### config.mk
export PLATFORM = asap7
export DESIGN_NAME = ddr2_port_arbiter
export DESIGN_NICKNAME = d
export VERILOG_FILES = /design/src/rtl/ddr2_pkg.sv /design/src/rtl/ddr2_port_arbiter_rr_arbiter.sv /design/src/rtl/ddr2_port_arbiter.sv
export SDC_FILE = /design/constraint.sdc
export NUM_CORES = 1
export LEC_CHECK = 0
export BUFFER_PORTS_ARGS = -buffer_cell BUFx2_ASAP7_75t_R
export CAP_MARGIN = 20
export CORE_ASPECT_RATIO = 1.4
export CORE_MARGIN = 1
export CORE_UTILIZATION = 45
export CORNER = TC
export CTS_BUF_LIST = BUFx2_ASAP7_75t_R
export DETAILED_ROUTE_END_ITERATION = 6
export PLACE_DENSITY = 0.73
export REMOVE_ABC_BUFFERS = 1
export SKIP_CTS_REPAIR_TIMING = 1
export SYNTH_ARGS = -nofsm -noshare
export SYNTH_HDL_FRONTEND = slang
export SYNTH_HIERARCHICAL = 1
export SYNTH_MINIMUM_KEEP_SIZE = 0
export SYNTH_SLANG_ARGS = --single-unit
### constraint.sdc
# times in ps, capacitances in fF
create_clock -name clk -period 283 [get_ports clk]
set_input_delay 28.3 -clock clk [delete_from_list [all_inputs] [get_ports clk]]
set_output_delay 28.3 -clock clk [all_outputs]
set_load 2 [all_outputs]
### src/rtl/ddr2_pkg.sv
// Shared types and helpers for the DDR2 multi-host front end.
package ddr2_pkg;

    typedef enum logic [2:0] {
        IDLE      = 3'd0,
        ISSUE     = 3'd1,
        WAIT_BUSY = 3'd2,
        WAIT_DONE = 3'd3,
        RESP      = 3'd4
    } arb_state_e;

    localparam int DEF_ADDR_W = 23;
    localparam int DEF_DATA_W = 8;

    function automatic int clog2(input int value);
        int result;
        result = 0;
        for (int i = 0; i < 31; i++) begin
            if ((32'sd1 << i) < value) begin
                result = i + 1;
            end else begin
                result = result;
            end
        end
        return result;
    endfunction

endpackage

### src/rtl/ddr2_port_arbiter_rr_arbiter.sv
// Round-robin priority select: the first requester at or after ptr wins.
module rr_arbiter
    import ddr2_pkg::*;
#(
    parameter int NUM_PORTS = 2,
    parameter int IDX_W     = (NUM_PORTS > 1) ? clog2(NUM_PORTS) : 1
) (
    input  logic [NUM_PORTS-1:0] req,
    input  logic [IDX_W-1:0]     ptr,
    output logic [NUM_PORTS-1:0] grant,
    output logic [IDX_W-1:0]     grant_idx
);

    logic found_s;
    int   pos_s;

    // Scan ptr, ptr+1, ... with wrap; ptr is always below NUM_PORTS.
    always_comb begin
        grant     = '0;
        grant_idx = '0;
        found_s   = 1'b0;
        pos_s     = 0;
        for (int i = 0; i < NUM_PORTS; i++) begin
            pos_s = int'(ptr) + i;
            if (pos_s >= NUM_PORTS) begin
                pos_s = pos_s - NUM_PORTS;
            end else begin
                pos_s = pos_s;
            end
            if (!found_s && req[IDX_W'(pos_s)]) begin
                found_s                = 1'b1;
                grant[IDX_W'(pos_s)]   = 1'b1;
                grant_idx              = IDX_W'(pos_s);
            end else begin
                found_s = found_s;
            end
        end
    end

endmodule

### src/rtl/ddr2_port_arbiter.sv
// Round-robin host front end serialising single-beat byte requests onto the
// DDR2 controller's CEb/WEb SRAM-style interface, with ack timeout reporting.
module ddr2_port_arbiter
    import ddr2_pkg::*;
#(
    parameter int NUM_PORTS   = 2,
    parameter int ADDR_W      = DEF_ADDR_W,
    parameter int DATA_W      = DEF_DATA_W,
    parameter int CE_PULSE    = 2,
    parameter int ACK_TIMEOUT = 64
) (
    input  logic                        clk,
    input  logic                        reset,
    input  logic [NUM_PORTS-1:0]        req_valid,
    input  logic [NUM_PORTS-1:0]        req_we,
    input  logic [NUM_PORTS*ADDR_W-1:0] req_addr,
    input  logic [NUM_PORTS*DATA_W-1:0] req_wdata,
    output logic [NUM_PORTS-1:0]        req_ready,
    output logic [NUM_PORTS-1:0]        rsp_valid,
    output logic [DATA_W-1:0]           rsp_rdata,
    output logic                        rsp_err,
    input  logic                        ctl_init_done,
    input  logic                        ctl_ready,
    output logic                        ctl_ceb,
    output logic                        ctl_web,
    output logic [ADDR_W-1:0]           ctl_addr,
    output logic [DATA_W-1:0]           ctl_wdata,
    input  logic [DATA_W-1:0]           ctl_rdata
);

    localparam int IDX_W = (NUM_PORTS > 1) ? clog2(NUM_PORTS) : 1;
    localparam int CE_W  = clog2(CE_PULSE + 1);
    localparam int TO_W  = clog2(ACK_TIMEOUT + 1);
    localparam logic [CE_W-1:0]  CE_LAST  = CE_W'(CE_PULSE - 1);
    localparam logic [TO_W-1:0]  TO_LAST  = TO_W'(ACK_TIMEOUT - 1);
    localparam logic [TO_W-1:0]  TO_MAX   = TO_W'(ACK_TIMEOUT);
    localparam logic [IDX_W-1:0] IDX_LAST = IDX_W'(NUM_PORTS - 1);

    arb_state_e           state_r, state_s;
    logic [IDX_W-1:0]     ptr_r, gnt_idx_r, arb_idx_s;
    logic [NUM_PORTS-1:0] arb_gnt_s;
    logic                 we_r, we_s, busy_seen_r, grant_s, timeout_s;
    logic [CE_W-1:0]      ce_cnt_r;
    logic [TO_W-1:0]      to_cnt_r;
    logic [NUM_PORTS-1:0] req_ready_r, rsp_valid_r;
    logic [DATA_W-1:0]    rsp_rdata_r, ctl_wdata_r;
    logic                 rsp_err_r, ctl_ceb_r, ctl_web_r;
    logic [ADDR_W-1:0]    ctl_addr_r;

    rr_arbiter #(.NUM_PORTS(NUM_PORTS), .IDX_W(IDX_W)) u_rr (
        .req       (req_valid),
        .ptr       (ptr_r),
        .grant     (arb_gnt_s),
        .grant_idx (arb_idx_s)
    );

    assign grant_s = (state_r == IDLE) && ctl_init_done && ctl_ready && (|req_valid);
    assign we_s    = grant_s ? req_we[arb_idx_s] : we_r;

    // State register.
    always_ff @(posedge clk or posedge reset) begin
        if (reset) begin
            state_r <= IDLE;
        end else begin
            state_r <= state_s;
        end
    end

    // Next-state decode; a busy seen during the CE pulse counts as the ack.
    always_comb begin
        state_s   = state_r;
        timeout_s = 1'b0;
        case (state_r)
            IDLE: begin
                if (grant_s) state_s = ISSUE;
                else         state_s = IDLE;
            end
            ISSUE: begin
                if (ce_cnt_r == CE_LAST) state_s = WAIT_BUSY;
                else                     state_s = ISSUE;
            end
            WAIT_BUSY: begin
                if (!ctl_ready || busy_seen_r) begin
                    state_s = WAIT_DONE;
                end else if (to_cnt_r == TO_LAST) begin
                    state_s   = RESP;
                    timeout_s = 1'b1;
                end else begin
                    state_s = WAIT_BUSY;
                end
            end
            WAIT_DONE: begin
                if (ctl_ready) state_s = RESP;
                else           state_s = WAIT_DONE;
            end
            RESP:    state_s = IDLE;
            default: state_s = IDLE;
        endcase
    end

    // Transaction bookkeeping: latched winner, phase counters and rr pointer.
    always_ff @(posedge clk or posedge reset) begin
        if (reset) begin
            ptr_r       <= '0;
            gnt_idx_r   <= '0;
            we_r        <= 1'b0;
            busy_seen_r <= 1'b0;
            ce_cnt_r    <= '0;
            to_cnt_r    <= '0;
        end else begin
            case (state_r)
                IDLE: begin
                    if (grant_s) begin
                        we_r      <= req_we[arb_idx_s];
                        gnt_idx_r <= arb_idx_s;
                    end
                    ce_cnt_r    <= '0;
                    to_cnt_r    <= '0;
                    busy_seen_r <= 1'b0;
                end
                ISSUE: begin
                    ce_cnt_r <= ce_cnt_r + CE_W'(1'b1);
                    if (!ctl_ready) busy_seen_r <= 1'b1;
                end
                WAIT_BUSY: begin
                    if (to_cnt_r != TO_MAX) to_cnt_r <= to_cnt_r + TO_W'(1'b1);
                end
                RESP: begin
                    ptr_r <= (gnt_idx_r == IDX_LAST) ? '0 : gnt_idx_r + IDX_W'(1'b1);
                end
                default: begin
                    ptr_r <= ptr_r;
                end
            endcase
        end
    end

    // Registered host and controller outputs, derived from the next state.
    always_ff @(posedge clk or posedge reset) begin
        if (reset) begin
            req_ready_r <= '0;
            rsp_valid_r <= '0;
            rsp_rdata_r <= '0;
            rsp_err_r   <= 1'b0;
            ctl_ceb_r   <= 1'b1;
            ctl_web_r   <= 1'b1;
            ctl_addr_r  <= '0;
            ctl_wdata_r <= '0;
        end else begin
            req_ready_r <= grant_s ? arb_gnt_s : '0;
            rsp_valid_r <= (state_s == RESP) ? (NUM_PORTS'(1'b1) << gnt_idx_r) : '0;
            rsp_err_r   <= (state_s == RESP) && timeout_s;
            rsp_rdata_r <= ((state_s == RESP) && !timeout_s && !we_r) ? ctl_rdata : '0;
            ctl_ceb_r   <= (state_s != ISSUE);
            ctl_web_r   <= (state_s == ISSUE) ? ~we_s : 1'b1;
            if (grant_s) begin
                ctl_addr_r  <= req_addr[arb_idx_s*ADDR_W +: ADDR_W];
                ctl_wdata_r <= req_wdata[arb_idx_s*DATA_W +: DATA_W];
            end
        end
    end

    assign req_ready = req_ready_r;
    assign rsp_valid = rsp_valid_r;
    assign rsp_rdata = rsp_rdata_r;
    assign rsp_err   = rsp_err_r;
    assign ctl_ceb   = ctl_ceb_r;
    assign ctl_web   = ctl_web_r;
    assign ctl_addr  = ctl_addr_r;
    assign ctl_wdata = ctl_wdata_r;

endmodule
==> results.cfg, run 1 <==
[timing]
rsz_0062_raised_after_global_routing = no
timing.final.crit_share_pct = 95.0
slew-limit-headroom_pct = 55.9
timing.final.hold_violations = 0
fin_worst_skew_ps = 6.50
final-setup-viol-count = 0
period_needed_ps = 269
slew_violations = 0
worstMarginPinSlew_ps = 141
fmax_mhz = 3720

[cells_and_area]
syn_to_final_growth_pct = 43.1
antennaDiodeCount = 0
filler_cell_count = 565
final_core_utilization_pct = 66.4
post_route_cells_drive_above_1_share_pct = 47.2
post_layout_nets = 691

[clock_tree]
cts_sinks = 62
tritoncts.num_buffers = 9
clkTransAtPathRegs_ps = 31
cts_tree = done
clockRootBuffer = BUFx2
clk_latency_ps = 62
cts_buffer_depth = 2
htreeDepth = 3

[detailed_routing]
firstDrtPassIters = 4
total_drc_errors_in_the_routed_layout = 0
detailedRoute.firstIterationViolations = 82
vias_per_cell = 5.62
detail-route-antenna-nets = 0
vias = 3970
detail_route.wirelength_um = 1040
wl_per_cell_um = 1.47

[floorplan]
width_of_the_die_um = 10.7
start_util_pct = 46.4
row_count = 44
area_of_the_die_um2 = 151
core_area_um2 = 102
die_y_um = 14.1
io-pin-count = 124

[yosys]
synthDistinctLibCells = 32
netlist.top_cell.by_area = DFFASRHQNx1
netlist_instances = 348
mean_syn_cell_area_um2 = 0.136
ys.warnings.count = 33
ys_ff_latch = 62
post_synth_arst_share_pct = 100
synth.top_cell.area_share_pct = 49.7
synth_sequential_area_ratio_pct = 49.7
post_synth_main_area_contributors = DFFASRHQNx1, OA211x2, INVx1
synth_ff_type = DFFASRHQNx1
synth.cell_area_um2 = 47.3

[power]
power.static_leakage_nw = 49.7
vdd_ir_drop_max_uv = 4820
power.density_cell_area_mw_per_mm2 = 15300
total_power_mw = 1.04

[setup_path]
crit_slowest_cell = DFFASRHQNx1
worst-setup-path-type = flip-flop to flip-flop
critical_path.max_stage_delay_ps = 89
crit_path_end_kind = flip-flop
timing.critical_path.cells = AND3x2 -> AND2x4 -> OA211x2 -> BUFx2 -> AOI21x1
crit_path_start_kind = flip-flop
cp_data_arrival_time_ps = 311
cp_top_family = flip-flops
critical_path.max_fanout = 31
critical_path_buf_inv_count = 1
worstPathRequired_ps = 325

[place]
hpwl_um = 772
place_congestion = 0.554
port_buffers = 123

[status]
outcome = complete, no violations

[flow_run]
max_cap_viol_count = 0

[grt]
overflow = 0
global_route_wire_length_before_repair_um = 1570
first_global_vias = 3532
combined_global_route_utilization_of_all_metal_layers_pct = 8.23
grt_start_max_net_pins = 45

[hold_path]
hp-class = input pin to flip-flop
==> final cells by class <==
| cell class | instances | area, um^2 | share of cell area [%] |
|---|---|---|---|
| sequential | 62 | 23.5 | 34.7 |
| multi-input combinational | 173 | 18.0 | 26.6 |
| timing repair buffer | 210 | 15.6 | 23.0 |
| inverter | 94 | 4.17 | 6.16 |
| tie | 63 | 2.76 | 4.07 |
| tap | 88 | 2.57 | 3.79 |
| clock buffer | 10 | 0.729 | 1.08 |
| clock inverter | 6 | 0.365 | 0.539 |
==> Yosys cell counts, drive strengths merged, types with 5 or more instances <==
master,number
DFFASRHQN,62
NAND2,38
AO21,10
AOI21,32
OR3,5
AND3,11
BUF,17
AND2,16
OA211,35
INV,94
OA21,7
==> state kept, by name, summed over array words and instances (netlist names) <==
register and count:
req_ready 2, ctl_web 1, gnt_idx_r 1, ctl_wdata 8
rsp_err 1, rsp_rdata 8, busy_seen_r 1, to_cnt_r 7
ctl_ceb 1, ctl_addr 23, rsp_valid 2, state_r 3
ce_cnt_r 2, ptr_r 1, we_r 1
==> cell usage in the layout (no fill, tap or decap), drive strengths merged, types with 10 or more instances in the layout <==
master	instances
AND2	16
AND3	11
AO21	10
AOI21	32
BUF	220
DFFASRHQN	62
INV	100
NAND2	38
OA211	35
TIEHI	62
==> per-stage QoR <==
step,setup TNS [ps],instances,hold WS (ps),setup slack [ps],area (um^2)
finish,0,706,6.99,14.0,67.7
floorplan,-3238,392,29.9,-97.3,48.4
global route,0,706,1.02,6.17,67.7
CTS,0,625,-22.3,33.4,61.8
detailed placement,0,609,52.1,34.8,60.7
global placement,0,609,52.0,38.8,60.7
==> layer usage <==
layer	global-route usage [%]	up-vias	share of wire (%)	wire length, um
M1	-	1565	-	-
M2	16.4	2070	33	338
M3	17.0	259	50	516
M4	2.52	76	11	113
M5	4.33	0	6.8	71
M6	0	0	0	0
M7	0	-	0	0
==> worst min-delay path: stages <==
cell and delay [ps]:
BUFx2 15, AO21x1 18, OA21x2 25
==> power breakdown <==
| part | internal [mW] | total [mW] | switching, mW | leakage [nW] |
|---|---|---|---|---|
| logic | 0.223 | 0.470 | 0.248 | 38.0 |
| registers | 0.360 | 0.436 | 0.0759 | 10.7 |
| clock network | 0.0410 | 0.132 | 0.0913 | 1.01 |
| total | 0.623 | 1.04 | 0.415 | 49.7 |
==> cell families (layout without fill, tap and decap cells) <==
kind of cell    Yosys count  in the layout  share of synthesized area, %
buf+inv                 111            320                          12.0
compound gates           92             92                          22.2
simple gates             80             80                          15.6
flops                    62             62                          49.7
other cells               2             63                         0.185
xor+xnor                  1              1                         0.339
==> worst paths after layout <==
path	start	end	cells past startpoint	slack, ps
max in group asynchronous	reset	to_cnt_r[4]	4	180
setup / recovery	state_r[0]	ctl_addr[12]	5	14
hold reg to reg	ctl_addr[12]	ctl_addr[12]	1	56
min in group asynchronous	reset	ctl_addr[4]	3	13
setup reg to reg	state_r[0]	ctl_addr[12]	5	14
hold / removal	req_we[0]	we_r	3	7
(Power assumes the default switching activity.)
==> run 2: changes to the inputs <==
- ABC_AREA: unset -> 1
- PLACE_DENSITY: 0.73 -> 0.72
==> run 2 against run 1 <==
  * Sequential share of layout area barely moved
  * First-iteration DRC count fell by 48%
  * Synthesized cell count grew 6.3%
  * Routed wire length down 6.0%
  * Flip-flop and latch count did not move
  * Utilization down 3.0 points
  * Maximum frequency decreased by 0.49%
  * Final cell count decreased by 0.14%
  * Critical path depth did not move
  * Design area barely moved
  * Clock power up 11%
  * Clock skew decreased by 0.55 ps
==> results.cfg, run 2 <==
[detailed_routing]
wl_per_cell_um = 1.39
detail_route.wirelength_um = 978
route.m3.wl_um = 489
detail-route-antenna-nets = 0
vias_per_cell = 5.24
route.m4.wl_um = 106
detailedRoute.firstIterationViolations = 43
wl_m2_um = 318
vias = 3693
total_drc_errors_in_the_routed_layout = 0
firstDrtPassIters = 3

[setup_path]
cp_data_arrival_time_ps = 316
timing.critical_path.cells = INVx2 -> NOR2x2 -> NAND2x2 -> BUFx6f -> OA21x2
critical_path_buf_inv_count = 2
critical_path.max_fanout = 47
critical_path.max_stage_delay_ps = 79
worst-setup-path-type = flip-flop to flip-flop
cp_top_family = flip-flops
worstPathRequired_ps = 329
crit_slowest_cell = DFFASRHQNx1
stages_on_the_worst_setup_path = 5
crit_path_end_kind = flip-flop
timing.reg2reg.worst_path_depth = 5
crit_path_start_kind = flip-flop

[yosys]
mean_syn_cell_area_um2 = 0.134
ys_ff_latch = 62
ys.warnings.count = 33
netlist_instances = 370
synth_xor_area_share_pct = 0.648
synth.cells.most_frequent = INVx1, DFFASRHQNx1, NAND2x1
post_synth_arst_share_pct = 100
synthDistinctLibCells = 27
synth_compound_gate_area_share_pct = 18.0
netlist.top_cell.by_area = DFFASRHQNx1
synth.cell_area_um2 = 49.5
post_synth_main_area_contributors = DFFASRHQNx1, NAND2x1, OA21x2
synth_ff_type = DFFASRHQNx1
synth.top_cell.area_share_pct = 47.5
post_synth_and_or_nand_nor_area_fraction_pct = 22.6
synthMostInstantiatedCell = INVx1
dominant_combinational_cell_family_by_area_after_synthesis = simple AND/OR/NAND/NOR gates
synth-adder-area-share_pct = 0
synth_sequential_area_ratio_pct = 47.5

[flow_run]
max_cap_viol_count = 0

[clock_tree]
htreeDepth = 3
clockRootBuffer = BUFx2
cts_buffer_depth = 2
clkTransAtPathRegs_ps = 35
cts_tree = done
cts_sinks = 62
tritoncts.num_buffers = 9
clk_latency_ps = 64

[cells_and_area]
combined_flip_flop_and_latch_cell_area_um2 = 23.5
syn_to_final_growth_pct = 36.8
post_route_cells_drive_above_1_share_pct = 46.0
mostFrequentLayoutCells = BUFx2, INVx1, DFFASRHQNx1, TIEHIx1, NAND2x1
largest_reg_flops = 23
layout.cells.most_common = BUFx2
post_layout_nets = 688
final_core_utilization_pct = 63.3
design_area_um2 = 67.7
antennaDiodeCount = 0
filler_cell_count = 596
fin_cells = 705
multiInputGateArea_um2 = 20.4

[floorplan]
core_area_um2 = 107
die_y_um = 14.4
width_of_the_die_um = 10.9
area_of_the_die_um2 = 157
row_count = 45
io-pin-count = 124
start_util_pct = 46.3

[timing]
period_needed_ps = 270
slew_violations = 0
rsz_0062_raised_after_global_routing = no
slew-limit-headroom_pct = 72.8
postLayoutSetupSlackWorst_ps = 12.7
timing.final.hold_violations = 0
final-setup-viol-count = 0
final.setup.tns_ps = 0
fmax_mhz = 3700
worstMarginPinSlew_ps = 87.0
timing.final.crit_share_pct = 95.5
fin_worst_skew_ps = 5.95

[status]
outcome = complete, no violations

[power]
vdd_ir_drop_max_uv = 3760
power.density_cell_area_mw_per_mm2 = 16300
power.static_leakage_nw = 48.1

[place]
pre_cts_ws_ps = 10.8
placedInstanceArea_um2 = 62.3
dpl.cell_count = 633
port_buffers = 123
hpwl_um = 757
place_congestion = 0.591

[hold_path]
hp-class = input pin to flip-flop
number_of_cells_on_the_worst_hold_path = 4

[grt]
grt_start_max_net_pins = 48
first_global_vias = 3590
overflow = 0
global_route_wire_length_before_repair_um = 1550
combined_global_route_utilization_of_all_metal_layers_pct = 7.69
[run 2: changes by cell type after synthesis, moves of 8 or more]
cell / delta
OAI21x1: +8
AOI21x1: -23
NAND2x1: +8
OA21x2: +25
NOR2x1: +20
INVx1: -20
AO21x1: +27
AND2x2: +20
OA211x2: -35
[run 2: metal layers]
layer | global-route usage (%) | up-vias | part of all wire, %
M1 | - | 1537 | -
M2 | 13.9 | 1878 | 33
M3 | 15.3 | 211 | 50
M4 | 4.70 | 67 | 11
M5 | 4.02 | 0 | 6.4
M6 | 0 | 0 | 0
M7 | 0 | - | 0
[run 2: worst reg2reg max path: cells and delay by family, from the launching register on]
kind | cells | stage delay [ps]
compound gates | 1 | 53
buf+inv | 2 | 69
flops | 1 | 79
simple gates | 2 | 51
[run 2: cell families after synthesis]
family | Yosys count
simple gates | 121
buf+inv | 94
compound gates | 89
flops | 62
xor+xnor | 2
other cells | 2
[run 2: worst paths after layout]
check | slack [ps] | from | endpoint
setup / recovery | 13 | state_r[0] | ctl_addr[22]
hold / removal | 5 | req_valid[1] | req_ready[0]
setup reg to reg | 13 | state_r[0] | ctl_addr[22]
hold reg to reg | 53 | gnt_idx_r | rsp_valid[1]
max in group asynchronous | 182 | reset | ctl_wdata[6]
min in group asynchronous | 6 | reset | rsp_rdata[0]
[run 2: area by class of cell]
cell class	count	area share, %
Tap cell	90	3.88
Timing Repair Buffer	185	20.3
Inverter	77	5.12
Tie cell	63	4.07
Clock buffer	9	0.969
Clock inverter	7	0.883
Multi-Input combinational cell	212	30.1
Sequential cell	62	34.7
[run 2: metrics by stage]
stage          power, mW  hold WS [ps]
2_1_floorplan      0.811          33.1
3_3_place_gp       0.948          46.2
3_5_place_dp       0.954          46.3
4_1_cts             1.10         -31.1
5_1_grt             1.15         0.545
6_report            1.10          5.31
[run 2: power breakdown]
part	total (mW)	internal (mW)	switching, mW
registers	0.421	0.353	0.0684
logic	0.535	0.264	0.270
clock network	0.146	0.0437	0.103
total	1.10	0.661	0.441
==> run 3: changes to the inputs <==
--- a/config.mk
+++ b/config.mk
@@ -17,3 +17,2 @@
 export PLACE_DENSITY = 0.72
-export REMOVE_ABC_BUFFERS = 1
 export SKIP_CTS_REPAIR_TIMING = 1
==> constraint.sdc (replaced) <==
# times in ps, capacitances in fF
create_clock -name clk -period 283 [get_ports clk]
set_input_delay 56.6 -clock clk [delete_from_list [all_inputs] [get_ports clk]]
set_output_delay 56.6 -clock clk [all_outputs]
set_load 2 [all_outputs]
==> run 3 against run 2 <==
  * Non-clock buffer count is 55 lower
  * Hold slack better by 4.5 ps
  * Maximum frequency decreased by 1.7%
  * Via count down 4.0%
  * Design area shrank 6.0%
  * Global-route usage up 0.11 points
  * Register-to-register slack worse by 5 ps
  * Clock skew fell by 0.37 ps
  * Combinational power down 2%
  * Clock power is 8% lower
  * Critical path type unchanged
  * Largest power group unchanged
==> results.cfg, run 3 (synthesis results as in run 2) <==
[setup_path]
r2r_end = ctl_wdata[4]
crit_path_end_kind = flip-flop
critical_path.max_fanout = 33
crit_path_start_kind = flip-flop
timing.reg2reg.worst_path_depth = 5
worst_setup_path_startpoint = state_r[2]
worst-setup-path-type = flip-flop to flip-flop
critical_path.reg2reg.startpoint = state_r[2]
worstPathRequired_ps = 327
setup.reg_to_reg.worst_slack_ps = 8
cp_data_arrival_time_ps = 319

[timing]
rsz_0062_raised_after_global_routing = no
final.setup.tns_ps = 0
postLayoutSetupSlackWorst_ps = 8.16
fmax_mhz = 3640
fin_worst_skew_ps = 5.58
timing.final.hold_violations = 0
period_needed_ps = 275
final-setup-viol-count = 0
slew_violations = 0
worstMarginPinSlew_ps = 111
timing.final.crit_share_pct = 97.1
slew-limit-headroom_pct = 65.3

[hold_path]
hold_path_end = rsp_rdata[0]
number_of_cells_on_the_worst_hold_path = 3
hold_start = ctl_rdata[0]
hp-class = input pin to flip-flop

[status]
outcome = complete, no violations

[cells_and_area]
mostFrequentLayoutCells = BUFx2, INVx1, DFFASRHQNx1, TIEHIx1, NAND2x1
filler_cell_count = 647
combined_flip_flop_and_latch_cell_area_um2 = 23.5
post_layout_nets = 633
post_route_cells_drive_above_1_share_pct = 40.7
syn_to_final_growth_pct = 28.5
layout.cells.most_common = BUFx2
final_core_utilization_pct = 59.5
largest_reg_flops = 23
antennaDiodeCount = 0
multiInputGateArea_um2 = 20.4

[floorplan]
io-pin-count = 124
die_y_um = 14.4
start_util_pct = 46.3
area_of_the_die_um2 = 157
core_area_um2 = 107
width_of_the_die_um = 10.9
row_count = 45

[detailed_routing]
detail_route.wirelength_um = 952
vias_per_cell = 5.46
total_drc_errors_in_the_routed_layout = 0
detailedRoute.firstIterationViolations = 73
wl_per_cell_um = 1.46
detail-route-antenna-nets = 0
firstDrtPassIters = 2
vias = 3547

[clock_tree]
htreeDepth = 3
cts_tree = done
cts_buffer_depth = 2
clk_latency_ps = 61
clockRootBuffer = BUFx2
clkTransAtPathRegs_ps = 29
cts_sinks = 62
tritoncts.num_buffers = 9

[grt]
grt_start_max_net_pins = 34
global_route_wire_length_before_repair_um = 1570
first_global_vias = 3557
overflow = 0
combined_global_route_utilization_of_all_metal_layers_pct = 7.80

[power]
power.static_leakage_nw = 44.1
vdd_ir_drop_max_uv = 4070
power.density_cell_area_mw_per_mm2 = 17000
total_power_mw = 1.08

[place]
hpwl_um = 776
pre_cts_ws_ps = 17.0
place_congestion = 0.557
port_buffers = 123

[flow_run]
max_cap_viol_count = 0
[run 3: cell types whose count changed in the layout (fill, tap and decap cells not counted)]
| cell | delta |
|---|---|
| BUFx2 | -49 |
| BUFx3 | -2 |
| BUFx6f | +1 |
| INVx3 | -1 |
| INVx4 | -1 |
| INVx5 | -2 |
| INVx6 | -1 |
[run 3: worst max-delay path, cell delays in order, from the launching register on]
cell,delay (ps)
DFFASRHQNx1,85
NAND2x2,30
NOR2x2,26
NAND2x2,33
BUFx6f,42
OA21x2,32
[run 3: layer usage]
layer	share of wire, %	wire length (um)	track usage, %
M5	8.0	76	5.19
M4	9.1	87	2.80
M7	0	0	0
M2	34	327	15.2
M6	0	0	0
M3	48	461	15.3
[run 3: how the worst max path moves through the flow]
stage	to	slack (ps)	depth (start not counted)
after floorplan	ctl_addr[0]	44	6
after detailed placement	ctl_wdata[5]	17	5
final	ctl_wdata[4]	8	5
after CTS	ctl_wdata[5]	11	5
after global routing	ctl_wdata[5]	2	5
after global placement	ctl_wdata[4]	22	5
[run 3: layout make-up]
class	instances	area share, %
tie cells	63	4.33
clock inverters	2	0.183
clock buffers	14	1.60
multi-input cells	212	32.0
repair buffers	130	15.3
flip-flops and latches	62	36.9
inverters	77	5.45
well taps	90	4.12
[run 3: stage by stage]
stage	cells	hold WS (ps)	area [um^2]
finish	650	9.83	63.6
global route	650	3.52	63.6
CTS	650	7.05	63.6
detailed placement	634	57.3	62.5
global placement	634	56.3	62.5
floorplan	431	53.6	52.2
[run 3: power by group]
part | total, mW | internal (mW) | leakage (nW) | switching (mW)
clock network | 0.135 | 0.0505 | 1.06 | 0.0843
registers | 0.422 | 0.354 | 10.6 | 0.0683
logic | 0.524 | 0.255 | 32.4 | 0.270
